[src/rtl/popcnt_share_pkg.sv]
// Shared types and helpers for the count-ones engine share controller.
package popcnt_share_pkg;

  localparam int unsigned N_DEF = 8;
  localparam int unsigned R_DEF = 4;

  typedef enum logic [4:0] {
    S_IDLE      = 5'b00001,
    S_ISSUE     = 5'b00010,
    S_WAIT_DONE = 5'b00100,
    S_RESPOND   = 5'b01000,
    S_RELEASE   = 5'b10000
  } state_e;

  function automatic int unsigned id_w(input int unsigned r);
    return (r > 1) ? $clog2(r) : 1;
  endfunction

endpackage

[src/rtl/popcnt_share_ctrl_rr_arbiter.sv]
// Combinational round-robin pick: first requester at or after the pointer, wrapping.
module rr_arbiter
  import popcnt_share_pkg::*;
#(
  parameter int unsigned R   = R_DEF,
  parameter int unsigned IDW = id_w(R)
) (
  input  logic [R-1:0]   req_i,
  input  logic [IDW-1:0] ptr_i,
  output logic [R-1:0]   gnt_o,
  output logic [IDW-1:0] gnt_id_o
);

  int unsigned idx;

  // NOTE: every output gets a default before the loop so no latch is inferred.
  always_comb begin
    gnt_o    = '0;
    gnt_id_o = '0;
    idx      = 0;
    // Scan from farthest to nearest so the nearest hit overwrites earlier ones.
    for (int k = int'(R) - 1; k >= 0; k--) begin
      idx = (int'(ptr_i) + k) % R;
      if (req_i[idx]) begin
        gnt_o      = '0;
        gnt_o[idx] = 1'b1;
        gnt_id_o   = IDW'(idx);
      end
    end
  end

endmodule

[src/rtl/popcnt_share_ctrl.sv]
// Round-robin share of one count-ones engine among R requesters.
// Optional engine watchdog enabled by defining POPCNT_SHARE_TIMEOUT_EN.
module popcnt_share_ctrl
  import popcnt_share_pkg::*;
#(
  parameter int unsigned N     = N_DEF,
  parameter int unsigned R     = R_DEF,
  parameter int unsigned TMO_W = 5,
  localparam int unsigned IDW  = id_w(R)
) (
  input  logic           clk,
  input  logic           rst_n,
  input  logic [R-1:0]   req,
  input  logic [R*N-1:0] req_data,
  output logic [R-1:0]   ack,
  output logic [N-1:0]   rsp_result,
  output logic [IDW-1:0] rsp_id,
  output logic           rsp_err,
  output logic           busy,
  output logic           eng_start,
  output logic [N-1:0]   eng_a,
  input  logic           eng_done,
  input  logic [N-1:0]   eng_result
);

  if (R < 2 || R > 16 || TMO_W < 2) begin : g_bad_cfg
    $error("popcnt_share_ctrl: unsupported R or TMO_W");
  end

  state_e         state_q, state_d;
  logic [N-1:0]   a_q, a_d;
  logic [IDW-1:0] gnt_id_q, gnt_id_d;
  logic [IDW-1:0] ptr_q, ptr_d;
  logic [R-1:0]   ack_q, ack_d;
  logic [N-1:0]   rsp_result_q, rsp_result_d;
  logic [IDW-1:0] rsp_id_q, rsp_id_d;
  logic [R-1:0]   arb_gnt;
  logic [IDW-1:0] arb_id;

`ifdef POPCNT_SHARE_TIMEOUT_EN
  localparam logic [TMO_W-1:0] TMO_LAST = {{(TMO_W-1){1'b1}}, 1'b0};
  logic [TMO_W-1:0] tmo_q, tmo_d;
  logic             rsp_err_q, rsp_err_d;
`endif

  rr_arbiter #(.R(R), .IDW(IDW)) u_arb (
    .req_i    (req),
    .ptr_i    (ptr_q),
    .gnt_o    (arb_gnt),
    .gnt_id_o (arb_id)
  );

  always_comb begin
    state_d      = state_q;
    a_d          = a_q;
    gnt_id_d     = gnt_id_q;
    ptr_d        = ptr_q;
    ack_d        = '0;
    rsp_result_d = rsp_result_q;
    rsp_id_d     = rsp_id_q;
`ifdef POPCNT_SHARE_TIMEOUT_EN
    tmo_d        = tmo_q;
    rsp_err_d    = rsp_err_q;
`endif
    unique case (state_q)
      S_IDLE: begin
        // A still-high done means the engine has not left FINISH yet.
        if ((|arb_gnt) && !eng_done) begin
          a_d      = req_data[arb_id*N +: N];
          gnt_id_d = arb_id;
          state_d  = S_ISSUE;
        end
      end
      S_ISSUE: begin
`ifdef POPCNT_SHARE_TIMEOUT_EN
        tmo_d = '0;
`endif
        state_d = S_WAIT_DONE;
      end
      S_WAIT_DONE: begin
        if (eng_done) begin
          rsp_result_d     = eng_result;
          rsp_id_d         = gnt_id_q;
          ack_d[gnt_id_q]  = 1'b1;
          state_d          = S_RESPOND;
`ifdef POPCNT_SHARE_TIMEOUT_EN
          rsp_err_d        = 1'b0;
        end else if (tmo_q == TMO_LAST) begin
          rsp_result_d     = '0;
          rsp_id_d         = gnt_id_q;
          ack_d[gnt_id_q]  = 1'b1;
          rsp_err_d        = 1'b1;
          state_d          = S_RESPOND;
        end else begin
          tmo_d = tmo_q + 1'b1;
`endif
        end
      end
      S_RESPOND: begin
        ptr_d   = (gnt_id_q == IDW'(R - 1)) ? '0 : gnt_id_q + 1'b1;
        state_d = S_RELEASE;
      end
      S_RELEASE: begin
        if (!eng_done) state_d = S_IDLE;
      end
      default: state_d = S_IDLE;
    endcase
  end

  // NOTE: synchronous reset; state uses non-blocking assignments only.
  always_ff @(posedge clk) begin
    if (!rst_n) begin
      state_q      <= S_IDLE;
      a_q          <= '0;
      gnt_id_q     <= '0;
      ptr_q        <= '0;
      ack_q        <= '0;
      rsp_result_q <= '0;
      rsp_id_q     <= '0;
`ifdef POPCNT_SHARE_TIMEOUT_EN
      tmo_q        <= '0;
      rsp_err_q    <= 1'b0;
`endif
    end else begin
      state_q      <= state_d;
      a_q          <= a_d;
      gnt_id_q     <= gnt_id_d;
      ptr_q        <= ptr_d;
      ack_q        <= ack_d;
      rsp_result_q <= rsp_result_d;
      rsp_id_q     <= rsp_id_d;
`ifdef POPCNT_SHARE_TIMEOUT_EN
      tmo_q        <= tmo_d;
      rsp_err_q    <= rsp_err_d;
`endif
    end
  end

  assign ack        = ack_q;
  assign rsp_result = rsp_result_q;
  assign rsp_id     = rsp_id_q;
  assign busy       = (state_q != S_IDLE);
  assign eng_start  = (state_q == S_ISSUE) || (state_q == S_WAIT_DONE);
  assign eng_a      = a_q;
`ifdef POPCNT_SHARE_TIMEOUT_EN
  assign rsp_err    = rsp_err_q;
`else
  assign rsp_err    = 1'b0;
`endif

endmodule

[config.mk]
export PLATFORM = ihp-sg13g2
export DESIGN_NAME = popcnt_share_ctrl
export DESIGN_NICKNAME = d
export VERILOG_FILES = /design/src/rtl/popcnt_share_pkg.sv /design/src/rtl/popcnt_share_ctrl_rr_arbiter.sv /design/src/rtl/popcnt_share_ctrl.sv
export SDC_FILE = /design/constraint.sdc
export NUM_CORES = 1
export LEC_CHECK = 0
export BUFFER_PORTS_ARGS = -buffer_cell sg13g2_buf_4
export CORE_MARGIN = 30
export CORE_UTILIZATION = 37
export DETAILED_ROUTE_END_ITERATION = 12
export GPL_ROUTABILITY_DRIVEN = 0
export PLACE_DENSITY = 0.72
export SLEW_MARGIN = 5
export SYNTH_ARGS = -nofsm -noshare
export SYNTH_HDL_FRONTEND = slang
export SYNTH_SLANG_ARGS = --single-unit
[constraint.sdc]
create_clock -name clk -period 1.15 [get_ports clk]
set_input_delay 0.115 -clock clk [delete_from_list [all_inputs] [get_ports clk]]
set_output_delay 0.115 -clock clk [all_outputs]
set_load 0.01 [all_outputs]
* Yosys cells after proc, flatten, opt, wreduce, memory -nomap -nowiden *
Index checks and enable logic that the tools add are counted.

word-level totals
  bits in latches = 0
  memories kept = 0
  output and inout port bits = 25
  bits in read-only memories = 0
  logic and storage cells = 76
  memory bits (writable) = 0
  bits of input ports = 47
  bits in registers = 31

operators by class
  multiplexer cells = 31
  reductions and logical operators = 13
  magnitude comparators = 10
  equality and inequality tests = 10
  bitwise gates (word level) = 0
  multiply operators = 0
  shifts and indexed selects = 1
  $add $sub $neg = 4
  divide/modulo/power cells = 0

operator list
  operator               number
  $shiftx A32 B6 Y8      1
  $pmux W5 S5            1
  $mux W4                4
  $lt A2 B3 Y1 const B   5
  $mux W5                3
  $demux W1 S2           5
  $ge A2 B1 Y1 const B   5
  $mux W2                5
  $mux W1                9
  $bmux W1 S2            4
  $logic_and A1 B1 Y1    6
  $ne A2 B2 Y1 const B   3
  $reduce_and A3 Y1      2
  $eq A5 B1 Y1 const B   1
  $eq A5 B2 Y1 const B   1
  $eq A5 B3 Y1 const B   1
  $eq A5 B4 Y1 const B   1
  $eq A5 B5 Y1 const B   1
  $ne A5 B1 Y1 const B   1
  $add A2 B1 Y2 const B  2
  $add A2 B2 Y2 const B  2
  $reduce_and A2 Y1      2
  $reduce_or A4 Y1       1
  $eq A2 B2 Y1 const B   1
  2 further kinds        2

* Depth between registers and ports, before layout *
Gate-level depths: netlist of the first run.

  word-level depth = 13
  depth in mapped cells = 7
  mapped depth without buffers = 6

* Hierarchy *
A second synthesis of the first run with hierarchy kept.

unflattened totals
  cells, all modules = 164
  area, all modules = 3240.5 um^2

modules (own cells, without submodules)
  module             cells each  area an instance (um^2)  instances  sequential area each (um^2)
  popcnt_share_ctrl  133         2943.0                   1          1518.7
  rr_arbiter         31          297.6                    1          0.0

* Least setup slack after synthesis of the first run *
Ideal clock, no wire load.

  path kind = register -> register
  start point = reg state_q[2]
  end point = reg a_q[6], in the netlist eng_a[6]
  arrival time = 1015 ps
  clock period less this slack = 1133 ps
  buffers on the path = 1
  path slack = 17 ps
  required time = 1032 ps
  cell stages (with the launch flop) = 8
  library setup time = 118 ps
  cells stage by stage = dfrbpq_1 -> buf_8 -> nor4_2 -> nand4_1 -> or2_1 -> nor2_2 -> a22oi_1 -> nand2_1

on the way
  cells in the longest elaborated chain, start to end = 2

ends and longest elaborated chain
  element                      RTL line                  text
  from (decl)                  popcnt_share_ctrl.sv:30   state_e state_q, state_d;
  from (signal assigned)       popcnt_share_ctrl.sv:125  state_q <= state_d;
  $eq A5 B1 Y1                 popcnt_share_ctrl.sv:65   unique case (state_q)
  $reduce_and A2 Y1 (no line)  n/a
  to (signal assigned)         popcnt_share_ctrl.sv:114  a_q <= '0;
  to (signal assigned)         popcnt_share_ctrl.sv:126  a_q <= a_d;
  to (decl)                    popcnt_share_ctrl.sv:31   logic [N-1:0] a_q, a_d;

Every way passes these cells.
A chain may end at the register's enable or synchronous reset.

* Worst setup path after layout of the first run *
  start point = reg state_q[1]
  end point = reg a_q[1], in the netlist eng_a[1]

The elaborated chain is that of the path after synthesis.

==> reports/summary.json, run 1 <==
{
  "outcome": "finished clean",
  "htree_num_levels": 3,
  "antenna_found_initial": 0,
  "number_of_stages_on_the_worst_hold_path": 3,
  "hold_buffers": 0,
  "fp.dieArea_um2": 22500,
  "finalSetupViolCount": 0,
  "dieWidth_um": 150,
  "multi_input_comb_area_um2": 1360,
  "fill_cells": 429,
  "critical_path_arrival_ns": 1.21,
  "clkSinkCount": 31,
  "finalCriticalPeriod_ns": 1.11,
  "grt_remaining_overflow": 0,
  "setup.worst_path.class": "flop to flop",
  "synth.most_common_cell": "sg13g2_dfrbpq_1",
  "worst-path-max-fanout": 3,
  "synth_top_area_frac": 0.508,
  "setup.worst_path.end_class": "flop",
  "pin_count_of_the_biggest_net_entering_global_routing": 9,
  "fp.dieH_um": 150,
  "crit-reg2reg-capture": "eng_a[1]",
  "worst_setup_hold_path_clk_slew_ns": 0.04,
  "metal3_track_utilization_from_global_routing": 0.0724,
  "synthToLayoutAreaGrowth_pct": 53.7,
  "drc_errors": 0,
  "wirelength_mm": 7.56,
  "critical_path.cell_chain": "nor4_2 -> nand4_1 -> or2_1 -> nor2b_2 -> buf_2 -> a22oi_1 -> nand2_1",
  "clk_root_buffer_cell": "sg13g2_buf_4",
  "first_global_vias": 1637,
  "dominantRegCellSynth": "sg13g2_dfrbpq_1",
  "nNetsFinal": 352,
  "worst_setup_path_start_kind": "flop",
  "ant_nets": 0,
  "dpl_wire_length_mm": 6.24,
  "fp-row-count": 23,
  "metal2_usage": 0.118,
  "max_stage_delay_ns": 0.19,
  "drive_gt1_frac": 0.339,
  "use_metal4": 0,
  "slew_violations": 0,
  "cts.path.max_buffers": 2,
  "ys_seq_area_frac": 0.508,
  "area.sequential_um2": 1520,
  "most_congested_layer_reported_by_global_routing": "Metal2",
  "slew_headroom": 0.925,
  "top_level_ports": 72,
  "power.leakage_nw": 230,
  "setup-tns-final_ns": 0,
  "final_core_utilization": 0.593,
  "top_cell_types_by_occurrence_after_synthesis": "sg13g2_dfrbpq_1 (31), sg13g2_nand2_1 (22), sg13g2_a21oi_1 (18)",
  "maxCapViolCount": 0,
  "synth.top_cells.by_area": "sg13g2_dfrbpq_1 (51%), sg13g2_mux2_1 (10%), sg13g2_a21oi_1 (5.5%)",
  "ys_seq_elements": 31,
  "worstMarginPinSlew_ns": 0.188,
  "syn_inst": 174,
  "grt_first_pass_wirelength_mm": 10.9,
  "finish.cell_count_without_fillers": 304,
  "power.density_nw_per_um2": 508,
  "drt-wirelength-per-cell_um": 24.9,
  "layout_setup_ws_ns": 0.0390,
  "worst-endpoint-required_ns": 1.25,
  "synth.lib_cells_used.distinct": 31,
  "initialDrtViolationCount": 69,
  "worst_setup_timing_slack_at_the_placement_stage_ns": -0.0280,
  "placement.io_buffers": 70,
  "crit_start": "state_q[1]",
  "route.vias.total": 1523,
  "finalHoldViolCount": 0,
  "syn-cell-area_um2": 2990,
  "placedCellCount": 287,
  "cts_buffers": 9,
  "min_period_over_period": 0.966,
  "reg2reg_from": "state_q[1]",
  "detail_route.vias_per_cell": 5.01,
  "skew_ns": 0.00359,
  "timing.critical_path.to": "eng_a[1]",
  "power.ir.vdd_worst_v": 0.00439,
  "rrSetupSlack_ns": 0.04,
  "initial_utilization": 0.385,
  "tap-cell-count": 0,
  "coreArea_um2": 7760,
  "grt_setup_unrepaired": "yes",
  "fmax_ghz": 0.900,
  "synthDominantAreaCellType": "sg13g2_dfrbpq_1",
  "insertion_delay_ns": 0.22,
  "cts_tree": "done",
  "dr.pass1.iters": 4,
  "yosys_warnings": 1,
  "average_footprint_of_a_synthesized_cell_um2": 17.2,
  "number_of_max_fanout_violations_in_the_final_report": 0,
  "slowest_stage": "sg13g2_dfrbpq_1",
  "worstHoldPathType": "primary input to flop",
  "hp_start": "eng_result[3]",
  "diode_insertion_count_for_antenna_repair": 0,
  "r2r.worst_path.cells": 7,
  "global_route.usage.total": 0.0463
}
## cell type report
cell class	count	share of cell area
Clock buffer	9	0.0284
Clock inverter	1	0.00118
Inverter	8	0.00947
Multi-Input combinational cell	125	0.295
Sequential cell	31	0.331
Tie cell	32	0.0505
Timing Repair Buffer	98	0.284
## per-layer routing
layer	part of all wire	wire length, um
Metal5	0	0
Metal4	0.012	87
Metal3	0.43	3220
Metal2	0.56	4260
## repair_timing
action,CTS,global route
gates resized for setup,1,11
pin swaps,1,7
endpoints found under the setup margin,6,24
setup buffers,3,4
## report_power, final
part / internal [mW] / switching, mW
Combinational: 0.177 / 0.110
Sequential: 1.50 / 0.0172
Clock: 0.288 / 0.244
Total: 1.96 / 0.372
## cells in the final DEF, fill, tap and decap left out
cell type / instances
sg13g2_a21o_1: 1
sg13g2_a21oi_1: 18
sg13g2_a221oi_1: 2
sg13g2_a22oi_1: 8
sg13g2_and3_1: 2
sg13g2_buf_1: 14
sg13g2_buf_2: 9
sg13g2_buf_4: 80
sg13g2_buf_8: 4
sg13g2_dfrbpq_1: 28
sg13g2_dfrbpq_2: 3
sg13g2_inv_1: 9
sg13g2_mux2_1: 17
sg13g2_nand2_1: 22
sg13g2_nand2b_1: 15
sg13g2_nand3_1: 8
sg13g2_nand3b_1: 1
sg13g2_nand4_1: 1
sg13g2_nor2_1: 6
sg13g2_nor2_2: 2
sg13g2_nor2b_1: 2
sg13g2_nor2b_2: 2
sg13g2_nor3_1: 3
sg13g2_nor3_2: 1
sg13g2_nor4_1: 1
sg13g2_nor4_2: 2
sg13g2_o21ai_1: 3
sg13g2_or2_1: 2
sg13g2_or3_1: 1
sg13g2_or4_1: 3
sg13g2_tiehi: 31
sg13g2_tielo: 1
sg13g2_xnor2_1: 1
sg13g2_xor2_1: 1
## worst min path at each step
stage / to / slack [ns]
detailed placement: eng_a[7] / 0.29
global placement: eng_a[4] / 0.29
finish: rsp_result[3] / 0.06
CTS: rsp_result[3] / 0.06
floorplan: rsp_result[0] / 0.22
global route: rsp_result[7] / 0.05
## cell families after synthesis
kind of cell	count (synthesis)	share of synthesized area
buf+inv	16	0.0418
flops	31	0.508
xor+xnor	2	0.00970
compound gates	32	0.107
other cells	2	0.00485
simple gates	74	0.226
mux	17	0.103
## metrics by stage
step | cell area (um2) | total power, mW | hold WS (ns)
final | 4600 | 2.34 | 0.0637
after global routing | 4600 | 2.42 | 0.0493
after CTS | 4510 | 2.34 | 0.0600
after detailed placement | 4320 | 1.80 | 0.287
after global placement | 4320 | 1.80 | 0.285
after floorplan | 3210 | 1.65 | 0.221
## flip-flops by register name (all words and copies together), names as in the netlist
register and cells:
state_q 5, eng_a 8, rsp_id 2, ack 4, gnt_id_q 2, ptr_q 2
rsp_result 8
## critical path: cells and delay by family, from the launching register on
kind                   cells  cell delay (ns)
AOI/OAI and AO/OA          1             0.07
and+or+nand+nor            5             0.64
DFF                        1             0.19
buffers and inverters      1             0.11
No activity file was read; power rests on OpenSTA's default activity.
==> run 2: changes to the inputs <==
--- a/config.mk
+++ b/config.mk
@@ -10,7 +10,7 @@
 export CORE_UTILIZATION = 37
 export DETAILED_ROUTE_END_ITERATION = 12
 export GPL_ROUTABILITY_DRIVEN = 0
-export PLACE_DENSITY = 0.72
+export PLACE_DENSITY = 0.66
 export SLEW_MARGIN = 5
 export SYNTH_ARGS = -nofsm -noshare
 export SYNTH_HDL_FRONTEND = slang
==> run 2 against run 1 <==
Maximum frequency is 0.13% lower. Global-route usage is 0.099 points higher. Combinational power about the same. Design area decreased by 1.1%. Count of clock-buffer cells in the layout stayed put. Setup slack worse by 0.0014 ns. Routed wire length rose by 0.46%. Largest cell class unchanged.
==> reports/summary.json, run 2 (synthesis gave the netlist of run 1 again) <==
{
  "grt_remaining_overflow": {"value": 0, "change": "unchanged"},
  "dr.pass1.iters": {"value": 4, "change": "unchanged"},
  "worst_setup_path_start_kind": "flop",
  "drt-wirelength-per-cell": {"value": 25.4, "unit": "um", "change": "+2.1%"},
  "insertion_delay": {"value": 0.22, "unit": "ns", "change": "about the same"},
  "setup-tns-final": {"value": 0, "unit": "ns", "change": "unchanged"},
  "top_level_ports": {"value": 72, "change": "unchanged"},
  "setup.worst_path.end_class": "flop",
  "htree_num_levels": {"value": 3, "change": "unchanged"},
  "fin_area": {"value": 4550, "unit": "um2", "change": "-1.1%"},
  "slew_headroom": {"value": 0.922, "change": "-0.00345"},
  "finalHoldViolCount": {"value": 0, "change": "unchanged"},
  "power.density": {"value": 515, "unit": "nW/um2", "change": "+1.4%"},
  "grt_first_pass_wirelength": {"value": 11.1, "unit": "mm", "change": "+1.1%"},
  "final_cell_mix": "sg13g2_buf_4 (81), sg13g2_tiehi (31), sg13g2_dfrbpq_1 (29)",
  "outcome": "finished clean",
  "fp-row-count": {"value": 23, "change": "unchanged"},
  "global_route.usage.total": {"value": 0.0473, "change": "+0.000990"},
  "first_global_vias": {"value": 1591, "change": "-2.8%"},
  "area.sequential": {"value": 1520, "unit": "um2", "change": "-0.12%"},
  "min_period_over_period": {"value": 0.967, "change": "+0.00122"},
  "multi_input_comb_area": {"value": 1360, "unit": "um2", "change": "unchanged"},
  "fp.dieH": {"value": 150, "unit": "um", "change": "unchanged"},
  "setup.worst_path.class": "flop to flop",
  "diode_insertion_count_for_antenna_repair": {"value": 0, "change": "unchanged"},
  "detail_route.vias_per_cell": {"value": 5.01, "change": "about the same"},
  "maxCapViolCount": {"value": 0, "change": "unchanged"},
  "worstHoldPathType": "primary input to flop",
  "worst-path-max-fanout": {"value": 5, "change": "+2"},
  "fmax": {"value": 0.899, "unit": "GHz", "change": "-0.13%"},
  "number_of_max_fanout_violations_in_the_final_report": {"value": 0, "change": "unchanged"},
  "initial_utilization": {"value": 0.385, "change": "unchanged"},
  "layout.cells.most_common": "sg13g2_buf_4",
  "cts_buffers": {"value": 9, "change": "unchanged"},
  "clk_root_buffer_cell": "sg13g2_buf_4",
  "ant_nets": {"value": 0, "change": "unchanged"},
  "wirelength": {"value": 7.60, "unit": "mm", "change": "+0.46%"},
  "fin_worst_hold_slack": {"value": 0.0662, "unit": "ns", "change": "+0.00254 ns"},
  "nNetsFinal": {"value": 347, "change": "-1.4%"},
  "synthToLayoutAreaGrowth_pct": 52.0,
  "cts_tree": "done",
  "skew": {"value": 0.00595, "unit": "ns", "change": "+0.00236 ns"},
  "fp.dieArea": {"value": 22500, "unit": "um2", "change": "unchanged"},
  "drc_errors": {"value": 0, "change": "unchanged"},
  "route.vias.total": {"value": 1499, "change": "-1.6%"},
  "drive_gt1_frac": {"value": 0.334, "change": "-0.00437"},
  "finalSetupViolCount": {"value": 0, "change": "unchanged"},
  "slew_violations": {"value": 0, "change": "unchanged"},
  "worst_setup_hold_path_clk_slew": {"value": 0.04, "unit": "ns", "change": "about the same"},
  "tap-cell-count": {"value": 0, "change": "unchanged"},
  "cts.path.max_buffers": {"value": 2, "change": "unchanged"},
  "dieWidth": {"value": 150, "unit": "um", "change": "unchanged"},
  "power.leakage": {"value": 231, "unit": "nW", "change": "+0.28%"},
  "worst-endpoint-required": {"value": 1.25, "unit": "ns", "change": "about the same"},
  "hold_buffers": {"value": 0, "change": "unchanged"},
  "clkSinkCount": {"value": 31, "change": "unchanged"},
  "antenna_found_initial": {"value": 0, "change": "unchanged"},
  "initialDrtViolationCount": {"value": 55, "change": "-20%"},
  "power.ir.vdd_worst": {"value": 0.00509, "unit": "V", "change": "+16%"},
  "placement.io_buffers": {"value": 70, "change": "unchanged"},
  "pin_count_of_the_biggest_net_entering_global_routing": {"value": 9, "change": "unchanged"},
  "coreArea": {"value": 7760, "unit": "um2", "change": "unchanged"},
  "fill_cells": {"value": 436, "change": "+1.6%"},
  "critical_path_arrival": {"value": 1.21, "unit": "ns", "change": "about the same"},
  "dpl_wire_length": {"value": 6.29, "unit": "mm", "change": "+0.70%"},
  "finalCriticalPeriod": {"value": 1.11, "unit": "ns", "change": "+0.00140 ns"},
  "worstMarginPinSlew": {"value": 0.196, "unit": "ns", "change": "+0.00866 ns"},
  "place_area": {"value": 4300, "unit": "um2", "change": "-0.38%"},
  "post-layout-total-power": {"value": 2.34, "unit": "mW", "change": "+0.27%"},
  "grt_setup_unrepaired": "yes",
  "final_core_utilization": {"value": 0.586, "change": "-0.00654"}
}
==> run 2: cell count changes in the layout (fill, tap and decap cells not counted), sizes merged <==
cell  delta
buf      -5
==> run 2: per-stage QoR <==
stage | setup WS (ns) | std cells
floorplan | 0.0170 | 204
global placement | -0.0163 | 286
detailed placement | -0.0283 | 286
CTS | 0.00337 | 298
global route | -0.0521 | 299
finish | 0.0376 | 299
==> run 2: repair_timing <==
item / 4_1_cts / 5_1_grt
setup buffers: 2 / 1
endpoints found under the setup margin: 8 / 25
pin swaps: 1 / 10
gates resized for setup: 0 / 13
cloned: 0 / 0
==> run 2: cell type report <==
| cell class | count | share of cell area |
|---|---|---|
| repair buffers | 93 | 0.277 |
| inverters | 8 | 0.00957 |
| multi-input cells | 125 | 0.298 |
| clock inverters | 1 | 0.00120 |
| tie cells | 32 | 0.0511 |
| clock buffers | 9 | 0.0287 |
| flip-flops and latches | 31 | 0.335 |
==> run 2: metal layers <==
metal / global-route usage / routed length, um / up-vias
Metal2: 0.116 / 4070 / 638
Metal1: - / - / 850
Metal3: 0.0772 / 3380 / 11
Metal4: 0 / 147 / 0
Metal5: 0 / 0 / -
==> run 2: path summary, 6_finish.rpt <==
check | from | to | slack (ns) | depth (start not counted)
worst max-delay path | ptr_q[0] | eng_a[2] | 0.04 | 7
worst max register to register | ptr_q[0] | eng_a[2] | 0.04 | 7
worst min-delay path | eng_result[7] | rsp_result[7] | 0.07 | 3
worst min register to register | eng_a[6] | eng_a[6] | 0.30 | 2
==> run 2: power breakdown <==
part / switching (mW) / internal [mW] / total, mW
Sequential: 0.0167 / 1.50 / 1.52
Combinational: 0.110 / 0.176 / 0.286
Clock: 0.252 / 0.288 / 0.540
Total: 0.378 / 1.96 / 2.34
==> run 2: worst max-delay path: stages (launching register included) <==
cell             delay (ns)
sg13g2_dfrbpq_1        0.20
sg13g2_nand2b_1        0.08
sg13g2_a21oi_1         0.09
sg13g2_nor2_2          0.14
sg13g2_buf_4           0.15
sg13g2_mux2_1          0.17
sg13g2_a22oi_1         0.11
sg13g2_nand2_1         0.06
